File: src/rtl/mem_pkg.sv
// Shared encodings for the two-port memory arbiter: FSM states, port indices
// and memory read/write strobe values.
package mem_pkg;

  typedef enum logic {
    IDLE    = 1'b0,
    RD_WAIT = 1'b1
  } state_e;

  typedef enum logic {
    PORT_IF = 1'b0,
    PORT_LS = 1'b1
  } port_e;

  localparam logic RW_READ  = 1'b0;
  localparam logic RW_WRITE = 1'b1;

endpackage

File: src/rtl/rr_arb2.sv
// Two-way combinational pick: single requester wins outright, a tie goes to
// LS under fixed priority, otherwise to the port that was not granted last.
module rr_arb2
  import mem_pkg::*;
(
  input  logic [1:0] req_i,
  input  port_e      last_gnt_i,
  input  logic       fixed_prio_i,
  output logic [1:0] gnt_o
);

  always_comb begin
    gnt_o = 2'b00;
    case (req_i)
      2'b01:   gnt_o = 2'b01;
      2'b10:   gnt_o = 2'b10;
      2'b11:   gnt_o = (fixed_prio_i || last_gnt_i == PORT_IF) ? 2'b10 : 2'b01;
      default: gnt_o = 2'b00;
    endcase
  end

endmodule

File: src/rtl/mem_arbiter.sv
// Shares a single-port, 1-cycle-read memory between instruction fetch and
// load/store: arbitrates in IDLE, returns read data in RD_WAIT.
module mem_arbiter
  import mem_pkg::*;
#(
  parameter int ADDR_W     = 7,
  parameter int DATA_W     = 32,
  parameter int FIXED_PRIO = 0
) (
  input  logic              clk,
  input  logic              resetn,
  input  logic              i_if_req,
  input  logic [ADDR_W-1:0] i_if_addr,
  output logic              o_if_gnt,
  output logic              o_if_rvalid,
  output logic [DATA_W-1:0] o_if_rdata,
  input  logic              i_ls_req,
  input  logic              i_ls_we,
  input  logic [ADDR_W-1:0] i_ls_addr,
  input  logic [DATA_W-1:0] i_ls_wdata,
  output logic              o_ls_gnt,
  output logic              o_ls_rvalid,
  output logic [DATA_W-1:0] o_ls_rdata,
  output logic [ADDR_W-1:0] o_mem_addr,
  output logic [DATA_W-1:0] o_mem_data,
  output logic              o_mem_rw,
  input  logic [DATA_W-1:0] i_mem_data,
  output logic              o_busy
);

  state_e              state_q, state_d;
  port_e               owner_q, owner_d;
  port_e               last_gnt_q, last_gnt_d;
  logic [ADDR_W-1:0]   addr_q, addr_d;
  logic [DATA_W-1:0]   data_q, data_d;
  logic [DATA_W-1:0]   if_rdata_q, if_rdata_d;
  logic [DATA_W-1:0]   ls_rdata_q, ls_rdata_d;
  logic                mem_rw;
  logic [1:0]          req;
  logic [1:0]          gnt;
  logic                rd_wait;

  // Requests arriving during RD_WAIT are masked and re-arbitrated in IDLE.
  assign rd_wait = (state_q == RD_WAIT);
  assign req     = rd_wait ? 2'b00 : {i_ls_req, i_if_req};

  rr_arb2 u_arb (
    .req_i        (req),
    .last_gnt_i   (last_gnt_q),
    .fixed_prio_i (FIXED_PRIO != 0),
    .gnt_o        (gnt)
  );

  // NOTE: every variable gets a default before the branches so no path
  // leaves it unassigned; otherwise synthesis infers a latch.
  always_comb begin
    state_d    = state_q;
    owner_d    = owner_q;
    last_gnt_d = last_gnt_q;
    addr_d     = addr_q;
    data_d     = data_q;
    if_rdata_d = if_rdata_q;
    ls_rdata_d = ls_rdata_q;
    mem_rw     = RW_READ;
    if (rd_wait) begin
      state_d = IDLE;
      if (owner_q == PORT_IF) if_rdata_d = i_mem_data;
      else                    ls_rdata_d = i_mem_data;
    end else if (gnt[PORT_IF]) begin
      last_gnt_d = PORT_IF;
      owner_d    = PORT_IF;
      state_d    = RD_WAIT;
      addr_d     = i_if_addr;
    end else if (gnt[PORT_LS]) begin
      last_gnt_d = PORT_LS;
      addr_d     = i_ls_addr;
      data_d     = i_ls_wdata;
      if (i_ls_we) begin
        mem_rw = RW_WRITE;
      end else begin
        owner_d = PORT_LS;
        state_d = RD_WAIT;
      end
    end
  end

  // NOTE: state registers use non-blocking assignments so every flop samples
  // the pre-edge values regardless of statement order.
  always_ff @(posedge clk or negedge resetn) begin
    if (!resetn) begin
      state_q    <= IDLE;
      owner_q    <= PORT_IF;
      last_gnt_q <= PORT_LS;
      addr_q     <= '0;
      data_q     <= '0;
      if_rdata_q <= '0;
      ls_rdata_q <= '0;
    end else begin
      state_q    <= state_d;
      owner_q    <= owner_d;
      last_gnt_q <= last_gnt_d;
      addr_q     <= addr_d;
      data_q     <= data_d;
      if_rdata_q <= if_rdata_d;
      ls_rdata_q <= ls_rdata_d;
    end
  end

  // Read data is a passthrough for the owner in RD_WAIT and held otherwise.
  assign o_if_gnt    = gnt[PORT_IF];
  assign o_ls_gnt    = gnt[PORT_LS];
  assign o_if_rvalid = rd_wait && (owner_q == PORT_IF);
  assign o_ls_rvalid = rd_wait && (owner_q == PORT_LS);
  assign o_if_rdata  = if_rdata_d;
  assign o_ls_rdata  = ls_rdata_d;
  assign o_mem_addr  = addr_d;
  assign o_mem_data  = data_d;
  assign o_mem_rw    = mem_rw;
  assign o_busy      = rd_wait;

endmodule

File: config.mk
export PLATFORM = ihp-sg13g2
export DESIGN_NAME = mem_arbiter
export DESIGN_NICKNAME = d
export VERILOG_FILES = /design/src/rtl/mem_pkg.sv /design/src/rtl/rr_arb2.sv /design/src/rtl/mem_arbiter.sv
export SDC_FILE = /design/constraint.sdc
export NUM_CORES = 1
export LEC_CHECK = 0
export CELL_PAD_IN_SITES_DETAIL_PLACEMENT = 0
export CELL_PAD_IN_SITES_GLOBAL_PLACEMENT = 2
export CORE_ASPECT_RATIO = 1.75
export CORE_MARGIN = 22
export CORE_UTILIZATION = 40
export CTS_CLUSTER_DIAMETER = 60
export DETAILED_ROUTE_END_ITERATION = 10
export DONT_BUFFER_PORTS = 1
export HOLD_SLACK_MARGIN = 0.02
export PLACE_DENSITY_LB_ADDON = 0.08
export SKIP_LAST_GASP = 1
export SYNTH_ARGS = -nofsm -noshare
export SYNTH_HDL_FRONTEND = slang
export SYNTH_SLANG_ARGS = --single-unit
File: constraint.sdc
create_clock -name clk -period 1.2 [get_ports clk]
set_input_delay 0.24 -clock clk [delete_from_list [all_inputs] [get_ports clk]]
set_output_delay 0.24 -clock clk [all_outputs]
set_load 0.05 [all_outputs]
# After elaboration in Yosys (flattened, before gate mapping)
# Index checks and enable logic that the tools add are counted.
totals:
  ramBits: 0
  ff_bits: 106
  mem_count: 0
  latchBits: 0
  mem_bits_ro: 0
  wordCells: 44
op_classes:
  n_reduce_logical: 5
  mux: 26
  n_addsub: 0
  bitwise: 2
  eq_ne: 4
  multipliers: 0
  shift: 0
  n_lt_le_gt_ge: 0
  div_mod_pow: 0
ops:
  columns: ["op", "count"]
  rows:
  - ["$mux 32", 7]
  - ["$mux 7", 3]
  - ["$mux 1", 13]
  - ["$pmux 2 s3", 1]
  - ["$eq 2x2->1 const B", 2]
  - ["$mux 2", 2]
  - ["$reduce_and 3->1", 1]
  - ["$eq 2x1->1 const B", 1]
  - ["$logic_and 1x1->1", 2]
  - ["$ne 2x1->1 const B", 1]
  - ["$not 1->1", 2]
  - ["$reduce_and 2->1", 1]
  - ["$reduce_bool 2->1", 1]

# Logic depth before layout (Yosys ltp)
# Gate-level depths: netlist (run 1).
logic_depth:
  word_depth: 6
  mapped_depth: 5
  depth_no_buf: 4

# Hierarchy
# Synthesis (run 1) repeated with hierarchy kept, for this count alone.
unflattened:
  hier_cells: 269
  area_unflattened_um2: 7635.0
modules_own_cells:
  columns: ["mod", "instances", "area_each_um2", "seq_area_each_um2", "cells_per_inst"]
  rows:
  - ["mem_arbiter", 1, 7589.6, 5192.8, 264]
  - ["rr_arb2", 1, 45.4, 0.0, 5]

# Least setup slack after synthesis (run 1)
# Ideal clock, no wire load.
synth_path:
  path_type: "reg-to-output"
  from: "register state_q, in the netlist o_busy"
  to: "output o_if_rdata[22]"
  path_buffers: 2
  path_slack_ns: -0.216
  required_time_ns: 0.960
  path_stages_with_launch: 5
  arrival_ns: 1.176
  path_cell_list: "dfrbpq_1 -> nor2b_1 -> buf_1 -> buf_2 -> mux2_1"
synth_via:
  elab_chain_len: 1
synth_rtl:
  columns: ["element", "line", "text"]
  rows:
  - ["start: declaration", "mem_arbiter.sv:31", "state_e state_q, state_d;"]
  - ["start signal: assignment", "mem_arbiter.sv:99", "state_q <= state_d;"]
  - ["$mux 32", "mem_arbiter.sv:65", "if (rd_wait) begin"]
  - ["end: declaration", "mem_arbiter.sv:16", "output logic [DATA_W-1:0] o_if_rdata,"]
# Every way passes these cells.

# Final worst setup path (run 1)
layout_path:
  from: "register state_q, in the netlist o_busy"
  to: "output o_mem_addr[6]"
layout_via:
  elab_chain_len: 6
layout_rtl:
  columns: ["element", "line", "text"]
  rows:
  - ["$mux 2", "mem_arbiter.sv:45", "assign req = rd_wait ? 2'b00 : {i_ls_req, i_if_req};"]
  - ["$eq 2x2->1 or $eq 2x1->1 (tied branches)", "rr_arb2.sv:14", "case (req_i)"]
  - ["$pmux 2 s3", "rr_arb2.sv:14", null]
  - ["$mux 7", "mem_arbiter.sv:74", "end else if (gnt[PORT_LS]) begin"]
  - ["$mux 7", "mem_arbiter.sv:69", "end else if (gnt[PORT_IF]) begin"]
  - ["$mux 7 (*)", "mem_arbiter.sv:65", null]
  - ["end: declaration", "mem_arbiter.sv:24", "output logic [ADDR_W-1:0] o_mem_addr,"]
# Every way passes the cells marked *; elsewhere a longest branch is shown, timed or not.

==> results.cfg, run 1 <==
[logic_synthesis]
yosys.area.top_type = dfrbpq_1
ys_types = 16
synth_nets = 330
yosys-top-cells-area = dfrbpq_1, mux2_1, buf_16, buf_2, inv_1
synthTopCellsByCount = mux2_1, dfrbpq_1, buf_2
ys_seq_area_frac = 0.685
yosys_warnings = 1
synthCells = 247
synth_top_area_share = 0.685
synthFlopType = dfrbpq_1
yosys_register_bits = 106
yosysMostFrequentCell = mux2_1
avgSynthCellArea_um2 = 30.7
syn_area_mm2 = 0.00758

[floorplan]
initial_core_util = 0.411
well_tap_count = 0
fp.coreArea_mm2 = 0.0184
fp.dieW_um = 148
io_pins = 192
die_area_mm2 = 0.0335
fp-row-count = 47
fp.dieH_um = 226

[setup_path]
critical_path_class = reg2out
critical_path.most_common_cell = buf_8
end_kind = output pin
crit_family = multiplexers
crit_buf_inv = 3
worstPathRequired_ps = 960
crit_path_max_fanout = 4
path_cells = nand2b_2 -> a21oi_2 -> buf_8 -> buf_8 -> mux2_1 -> mux2_1 -> buf_8
cp-start-kind = flip-flop
critical-path-max-stage-delay_ps = 180
slowest_stage = dfrbpq_2
cp.arrival_ps = 1260

[detailed_routing]
metal3WireLength_um = 8390
drt-initial-drc-count = 66
wire_per_inst_um = 43.3
route.detailed.drc = 0
via_per_inst = 6.20
detail-route-antenna-nets = 0
wl_metal4_um = 107
vias = 2370
dr.pass1.iters = 4
top_layer_used = Metal4
wl_metal2_um = 8050
postRouteWirelength_um = 16500

[pwr]
vdd_drop_max_v = 0.0302
p_switching_uw = 5660
finalPower_uw = 18200
p_per_area_mw_per_mm2 = 1740
intPower_uw = 12500
cellLeakagePower_uw = 0.614
swShare = 0.311
combPwrFrac = 0.429
seqPwrFrac = 0.399
p_clk_frac = 0.172

[layout]
nets = 452
post_route_cells_drive_above_1_share = 0.406
n_antenna_cell = 0
fin_cells = 382
post-route-util = 0.567
area_growth_pct = 37.9

[timing]
worst_slack_ps = -296
tightest_slew_ps = 237
maxSlewViolCount = 0
max_clock_freq_ghz = 0.669
fin_crit_ps = 1500
setup_viol = 109
max_slew_margin = 0.905
fin_crit_sh = 1.25
rsz0062_at_grt = yes
finClkSkew_ps = 6.16
finalHoldViolCount = 0
drv_fanout = 1
finalSetupTns_ps = -21290

[status]
status = finished with violations
violations = fanout limit, setup timing

[cts]
clock_sinks = 106
clkTransAtPathRegs_ps = 30
htreeDepth = 4
clock_latency_ps = 300
cts.path.max_buffers = 2
cts_made_buffers = 17
cts-root-buf = buf_8
cts_hold_buf = 0
cts_tree = done

[placed_design]
port_buffers = 0
dp.cells = 322
place.gp.congestion = 0.593
hpwl_um = 12700
dp_slack_ps = -47.6

[run]
maxCapViolations = 0

[hold_path]
min_path_type = in2async

[global_routing]
antenna_found_initial = 0
grt_max_degree = 107
grt_pass1_wl_um = 23800
grt-ovfl-total = 0
grt_pass1_vias = 2749
grtUsageTotal = 0.0681
[state kept, by name, indices dropped and copies added (netlist names)]
signal      flops
addr_q          7
if_rdata_q     32
owner_q         1
ls_rdata_q     32
o_busy          1
last_gnt_q      1
data_q         32
[routing by layer]
| metal | track usage | up-vias |
|---|---|---|
| Metal1 | - | 1221 |
| Metal2 | 0.154 | 1136 |
| Metal3 | 0.121 | 13 |
| Metal4 | 0.000957 | 0 |
| Metal5 | 0 | - |
[layout make-up]
cell class                 instances  area (um2)
clock buffer                      26         815
clock inverter                     6        32.7
fill                             887        7970
inverter                           5        27.2
multi-input combinational        124        2230
sequential                       106        5190
timing repair buffer             115        2150
[power groups by stage]
stage | sequential (uW) | combinational [uW] | clock, uW
2_1_floorplan | 7230 | 4740 | 0
3_3_place_gp | 7280 | 7610 | 0
3_5_place_dp | 7310 | 7610 | 0
4_1_cts | 7280 | 7870 | 3190
5_1_grt | 7350 | 8130 | 3300
6_report | 7260 | 7810 | 3120
[cells by family after synthesis]
family          count (synthesis)  synth area share
flops                         106             0.685
buf+inv                        17            0.0338
mux                           110             0.263
simple gates                   10            0.0117
compound gates                  4           0.00574
[stage by stage]
step | cell area (um2) | hold slack, ps
2_1_floorplan | 7690 | 282
3_3_place_gp | 9210 | 336
3_5_place_dp | 9210 | 338
4_1_cts | 10400 | 60.0
5_1_grt | 10400 | 60.9
6_report | 10400 | 48.5
[path summary, 6_finish.rpt]
| path | startpoint | endpoint | slack, ps | cells past startpoint |
|---|---|---|---|---|
| hold reg to reg | if_rdata_q[4] | if_rdata_q[4] | 350 | 1 |
| hold / removal | resetn | data_q[3] | 50 | 0 |
| min in group clk | i_if_addr[0] | addr_q[0] | 110 | 1 |
| setup reg to reg | o_busy | owner_q | -270 | 16 |
| max in group asynchronous | resetn | last_gnt_q | 1080 | 0 |
| setup / recovery | o_busy | o_mem_addr[6] | -300 | 7 |
[placed cells by master (no fill, tap or decap), types with 3 or more instances in the layout]
| cell | Yosys | final |
|---|---|---|
| buf_8 | 1 | 77 |
| buf_4 | 0 | 4 |
| buf_1 | 2 | 40 |
| buf_2 | 6 | 3 |
| buf_16 | 3 | 17 |
| mux2_1 | 110 | 63 |
| dfrbpq_1 | 106 | 105 |
| mux2_2 | 0 | 47 |
| inv_1 | 5 | 11 |
[repair_timing]
| item | in CTS | in global routing |
|---|---|---|
| endpoints found under the setup margin | 108 | 109 |
| setup buffers | 23 | 5 |
| resized for setup | 21 | 3 |
| pin swaps | 1 | 0 |
No activity file was read; power rests on OpenSTA's default activity.
==> run 2, diff against run 1 <==
--- a/config.mk
+++ b/config.mk
@@ -5,11 +5,13 @@
 export SDC_FILE = /design/constraint.sdc
 export NUM_CORES = 1
 export LEC_CHECK = 0
+export ABC_AREA = 1
+export ABC_CLOCK_PERIOD_IN_PS = 1200
 export CELL_PAD_IN_SITES_DETAIL_PLACEMENT = 0
 export CELL_PAD_IN_SITES_GLOBAL_PLACEMENT = 2
 export CORE_ASPECT_RATIO = 1.75
 export CORE_MARGIN = 22
-export CORE_UTILIZATION = 40
+export CORE_UTILIZATION = 39
 export CTS_CLUSTER_DIAMETER = 60
 export DETAILED_ROUTE_END_ITERATION = 10
 export DONT_BUFFER_PORTS = 1
==> run 2 against run 1 <==
Net effect: the flow still finishes with violations (fanout limit, setup timing); count of clock-buffer cells in the layout stayed put; critical path depth is 1 lower; final cell count is 77% higher; non-clock buffer count is 168 higher; maximum frequency is 7.2% higher; clock power hardly changed.
==> results.cfg, run 2 <==
[status]
status = finished with violations
violations = fanout limit, setup timing

[layout]
post_route_cells_drive_above_1_share = 0.384
reg_top3 = data_q (32), if_rdata_q (32), ls_rdata_q (32)
layout_commonest_cell = buf_1
post-route-util = 0.712
fillCellCount = 812
final_area_mm2 = 0.0136
nets = 745
n_antenna_cell = 0
area_growth_pct = 78.0
final_cell_mix = buf_1, buf_8, dfrbpq_1

[global_routing]
grt_max_degree = 107
grt-ovfl-total = 0
grtUsageTotal = 0.0815
antenna_found_initial = 0
grt_pass1_vias = 3843
grt_pass1_wl_um = 29400

[detailed_routing]
drt-initial-drc-count = 171
via_per_inst = 5.29
dr.pass1.iters = 4
postRouteWirelength_um = 20800
route.detailed.drc = 0
vias = 3574
detail-route-antenna-nets = 0
wire_per_inst_um = 30.8

[logic_synthesis]
synthFlopType = dfrbpq_1
yosys-top-cells-area = dfrbpq_1, mux2_1, nand2_1, a21oi_1, o21ai_1
yosys_warnings = 1
avgSynthCellArea_um2 = 20.2
synth_nets = 462
ys_types = 16
ys_seq_area_frac = 0.678
yosys.area.top_type = dfrbpq_1
syn_area_mm2 = 0.00766
synthCells = 379
synth_top_area_share = 0.678
yosys_register_bits = 106
synthTopCellsByCount = dfrbpq_1, nand2_1, inv_1
yosysMostFrequentCell = dfrbpq_1

[timing]
max_clock_freq_ghz = 0.717
fin_crit_ps = 1400
rsz0062_at_grt = yes
tightest_slew_ps = 278
finalHoldViolCount = 0
worst_slack_ps = -196
finClkSkew_ps = 2.98
max_slew_margin = 0.889
maxSlewViolCount = 0
setup_viol = 112
fin_crit_sh = 1.16
drv_fanout = 1

[cts]
clock_sinks = 106
clock_latency_ps = 300
clkTransAtPathRegs_ps = 30
cts_made_buffers = 17
htreeDepth = 4
cts_hold_buf = 0
cts-root-buf = buf_8
cts_tree = done
cts.path.max_buffers = 2

[floorplan]
die_area_mm2 = 0.0344
io_pins = 192
fp.dieH_um = 229
fp.dieW_um = 150
well_tap_count = 0
fp-row-count = 48
fp.coreArea_mm2 = 0.0192
initial_core_util = 0.400

[placed_design]
post_dp_cell_area_mm2 = 0.0103
port_buffers = 0
hpwl_um = 14300
place.gp.congestion = 0.590

[pwr]
cellLeakagePower_uw = 0.519
p_per_area_mw_per_mm2 = 1310
vdd_drop_max_v = 0.0157

[setup_path]
critical_path_class = reg2out
r2r_cells = 15
r2r_start = o_busy
end_kind = output pin
worstPathRequired_ps = 960
crit_path_max_fanout = 8
cp-start-kind = flip-flop
r2r_end = if_rdata_q[1]
cp.arrival_ps = 1160
rrSetupSlack_ps = -160

[hold_path]
hold_start = i_ls_we
min_path_type = in2reg
min_to = o_busy
whs_path_depth = 1

[run]
maxCapViolations = 0
-- run 2: cell count changes after synthesis, sizes merged, moves of 7 or more --
cell	change
mux2	-78
nand2	+48
inv	+40
nor2	+35
a21oi	+32
o21ai	+31
nand3	+15
buf	+7
-- run 2: worst max-delay path by stage --
stage                     depth (start not counted)  startpoint             end
after detailed placement                          7    i_ls_req   o_mem_data[9]
after CTS                                         5      o_busy  o_ls_rdata[18]
after global routing                              8      o_busy  o_if_rdata[12]
after floorplan                                   6      o_busy  if_rdata_q[22]
after global placement                            7    i_ls_req   o_mem_data[7]
final                                             6      o_busy  o_ls_rdata[27]
-- run 2: where the power goes --
part / switching, uW / internal (uW) / total, uW
Sequential: 262 / 6460 / 6720
Clock: 1050 / 2090 / 3140
Combinational: 4070 / 3950 / 8010
Total: 5380 / 12500 / 17900
-- run 2: timing repair --
action / 4_1_cts / 5_1_grt
resized for setup: 110 / 69
endpoints found under the setup margin: 108 / 119
setup buffers: 128 / 63
pin swaps: 42 / 34
-- run 2: layer usage --
metal	GRT usage	routed length [um]	up-vias
Metal3	0.125	9000	55
Metal2	0.208	11300	1627
Metal5	0	0	-
Metal4	0.00230	468	0
Metal1	-	-	1892
-- run 2: cells by family (layout without fill, tap and decap cells) --
kind of cell / count (synthesis) / in the layout / synth area share
AO/OA/AOI/OAI: 67 / 67 / 0.0798
buffers and inverters: 64 / 360 / 0.0554
flip-flops: 106 / 106 / 0.678
multiplexers: 32 / 32 / 0.0758
AND/OR/NAND/NOR: 110 / 110 / 0.111
-- run 2: cell type report --
cell class	instances	area, um2	share of cell area
timing repair buffer	283	4980	0.365
clock inverter	6	32.7	0.00239
inverter	45	267	0.0196
multi-input combinational	209	2350	0.172
clock buffer	26	815	0.0597
sequential	106	5200	0.381
-- run 2: stage by stage --
stage	hold WS (ps)	total power, uW	worst slack (ps)	TNS, ps	std cells
global route	34.2	18600	-282	-24490	675
finish	43.7	17900	-196	-15300	675
global placement	300	13100	6.40	0	499
detailed placement	305	13200	-35.1	-164	499
CTS	30.3	17400	-185	-17080	659
floorplan	292	9930	-83.9	-3240	379
-- run 2: critical path, cell delays in order (launching register included) --
cell and delay, ps:
dfrbpq_2 210, nand2_2 110, buf_8 130, buf_8 80, o21ai_1 120, buf_1 120, buf_8 90
==> run 3, diff against run 2 <==
--- a/config.mk
+++ b/config.mk
@@ -6,15 +6,15 @@
 export NUM_CORES = 1
 export LEC_CHECK = 0
 export ABC_AREA = 1
-export ABC_CLOCK_PERIOD_IN_PS = 1200
+export ABC_CLOCK_PERIOD_IN_PS = 1800
+export BUFFER_PORTS_ARGS = -buffer_cell sg13g2_buf_2
 export CELL_PAD_IN_SITES_DETAIL_PLACEMENT = 0
 export CELL_PAD_IN_SITES_GLOBAL_PLACEMENT = 2
 export CORE_ASPECT_RATIO = 1.75
-export CORE_MARGIN = 22
-export CORE_UTILIZATION = 39
+export CORE_MARGIN = 17
+export CORE_UTILIZATION = 34
 export CTS_CLUSTER_DIAMETER = 60
 export DETAILED_ROUTE_END_ITERATION = 10
-export DONT_BUFFER_PORTS = 1
 export HOLD_SLACK_MARGIN = 0.02
 export PLACE_DENSITY_LB_ADDON = 0.08
 export SKIP_LAST_GASP = 1
==> constraint.sdc (replaced) <==
create_clock -name clk -period 1.8 [get_ports clk]
set_input_delay 0.36 -clock clk [delete_from_list [all_inputs] [get_ports clk]]
set_output_delay 0.36 -clock clk [all_outputs]
set_load 0.05 [all_outputs]
==> run 3 against run 2 <==
Net effect: the flow finishes with violations (fanout limit); wire length is 17% lower; largest power group is now registers; non-clock buffer count down 35; die area is 0.30% lower; utilization fell by 24 points; clock power shrank 36%; highest routed layer unchanged; critical endpoint is now o_mem_data[29]; sequential cell count unchanged.
==> results.cfg, run 3 (same netlist as run 2, synthesis figures left out) <==
[detailed_routing]
route.detailed.drc = 0
dr.pass1.iters = 4
detail-route-antenna-nets = 0
via_per_inst = 5.21
postRouteWirelength_um = 17200
wl_metal2_um = 8760
vias = 3289
metal3WireLength_um = 8400
wl_metal4_um = 76
top_layer_used = Metal4
wire_per_inst_um = 27.3
drt-initial-drc-count = 97

[setup_path]
cp.arrival_ps = 1320
end_kind = output pin
critical-path-max-stage-delay_ps = 220
critical_path.most_common_cell = nand2_2
critical_path_class = reg2out
worstPathRequired_ps = 1440
cp-start-kind = flip-flop
crit_buf_inv = 4
slowest_stage = mux2_1
crit_path_max_fanout = 8
crit_family = buffers and inverters
path_cells = inv_1 -> nand2_2 -> nand2_2 -> buf_4 -> buf_1 -> mux2_1 -> buf_2

[placed_design]
port_buffers = 191
place.gp.congestion = 0.604
post_dp_cell_area_mm2 = 0.00966
hpwl_um = 14500
dp_slack_ps = 176

[floorplan]
fp.coreArea_mm2 = 0.0222
die_area_mm2 = 0.0343
fp-row-count = 52
initial_core_util = 0.345
io_pins = 192
well_tap_count = 0
fp.dieH_um = 233
fp.dieW_um = 147

[global_routing]
grt_pass1_wl_um = 26000
grt_pass1_vias = 3657
grt_max_degree = 17
antenna_found_initial = 0
grtUsageTotal = 0.0691
grt-ovfl-total = 0

[layout]
final_area_mm2 = 0.0105
layout_commonest_cell = buf_2
final_cell_mix = buf_2, dfrbpq_1, inv_1
nets = 710
post_route_cells_drive_above_1_share = 0.357
n_antenna_cell = 0
area_growth_pct = 36.9
reg_top3 = data_q (32), if_rdata_q (32), ls_rdata_q (32)

[hold_path]
min_path_type = in2reg

[timing]
rsz0062_at_grt = no
worst_slack_ps = 116
finClkSkew_ps = 16.4
finalHoldViolCount = 0
fin_crit_sh = 0.936
max_slew_margin = 0.910
setup_viol = 0
tightest_slew_ps = 225
maxSlewViolCount = 0
fin_crit_ps = 1680
drv_fanout = 1
finalSetupTns_ps = 0
max_clock_freq_ghz = 0.594

[cts]
clkTransAtPathRegs_ps = 30
cts_tree = done
cts.path.max_buffers = 2
clock_latency_ps = 300
htreeDepth = 4
cts_made_buffers = 17
cts-root-buf = buf_8
clock_sinks = 106

[pwr]
cellLeakagePower_uw = 0.799
p_per_area_mw_per_mm2 = 909
vdd_drop_max_v = 0.00989

[status]
status = finished with violations
violations = fanout limit

[run]
maxCapViolations = 0
==> run 3: cell types whose count changed in the layout (fill, tap and decap cells not counted), moves of 23 or more <==
cell / before / now
buf_2: 13 / 193
buf_16: 39 / 16
buf_1: 131 / 47
buf_8: 124 / 2
a21oi_1: 1 / 33
a21oi_2: 32 / 0
==> run 3: worst min-delay path, stage by stage <==
cell and delay (ps):
buf_2 60, nand2_1 40, nand2_1 50
==> run 3: stage by stage <==
stage | utilization | instances | power [uW] | hold WS, ps
6_report | 0.473 | 631 | 9530 | 244
5_1_grt | 0.473 | 631 | 9900 | 214
4_1_cts | 0.471 | 628 | 9600 | 226
3_5_place_dp | 0.436 | 605 | 7580 | 292
3_3_place_gp | 0.436 | 605 | 7560 | 286
2_1_floorplan | - | 379 | 6570 | 293
==> run 3: power breakdown <==
group	switching, uW	internal [uW]
combinational	2220	865
sequential	139	4300
clock	661	1340
==> run 3: layout make-up <==
class | count | area, um2
clock buffer | 17 | 749
clock inverter | 6 | 32.7
fill | 1322 | 11700
inverter | 45 | 247
multi-input combinational | 209 | 2050
sequential | 106 | 5190
timing repair buffer | 248 | 2220
==> run 3: final timing paths <==
path	end	depth (start not counted)	startpoint	slack, ps
setup / recovery	o_mem_data[29]	7	last_gnt_q	120
hold / removal	addr_q[1]	3	i_if_addr[1]	240
setup reg to reg	data_q[29]	6	last_gnt_q	790
hold reg to reg	if_rdata_q[25]	2	if_rdata_q[25]	300
max in group asynchronous	ls_rdata_q[3]	3	resetn	990
min in group asynchronous	data_q[16]	1	resetn	280
==> run 3: per-layer routing <==
metal / track usage / vias up
Metal5: 0 / -
Metal4: 0 / 0
Metal3: 0.118 / 24
Metal2: 0.162 / 1459
Metal1: - / 1806
==> run 3: what timing repair did <==
| action | CTS | global route |
|---|---|---|
| endpoints found under the setup margin | 1 | 29 |
| hold endpoints to repair | 0 | 0 |
| setup buffers | 0 | 3 |
| pin swaps | 0 | 1 |
| resized for setup | 1 | 8 |
| gates cloned | 0 | 0 |
| hold buffers | 0 | 0 |
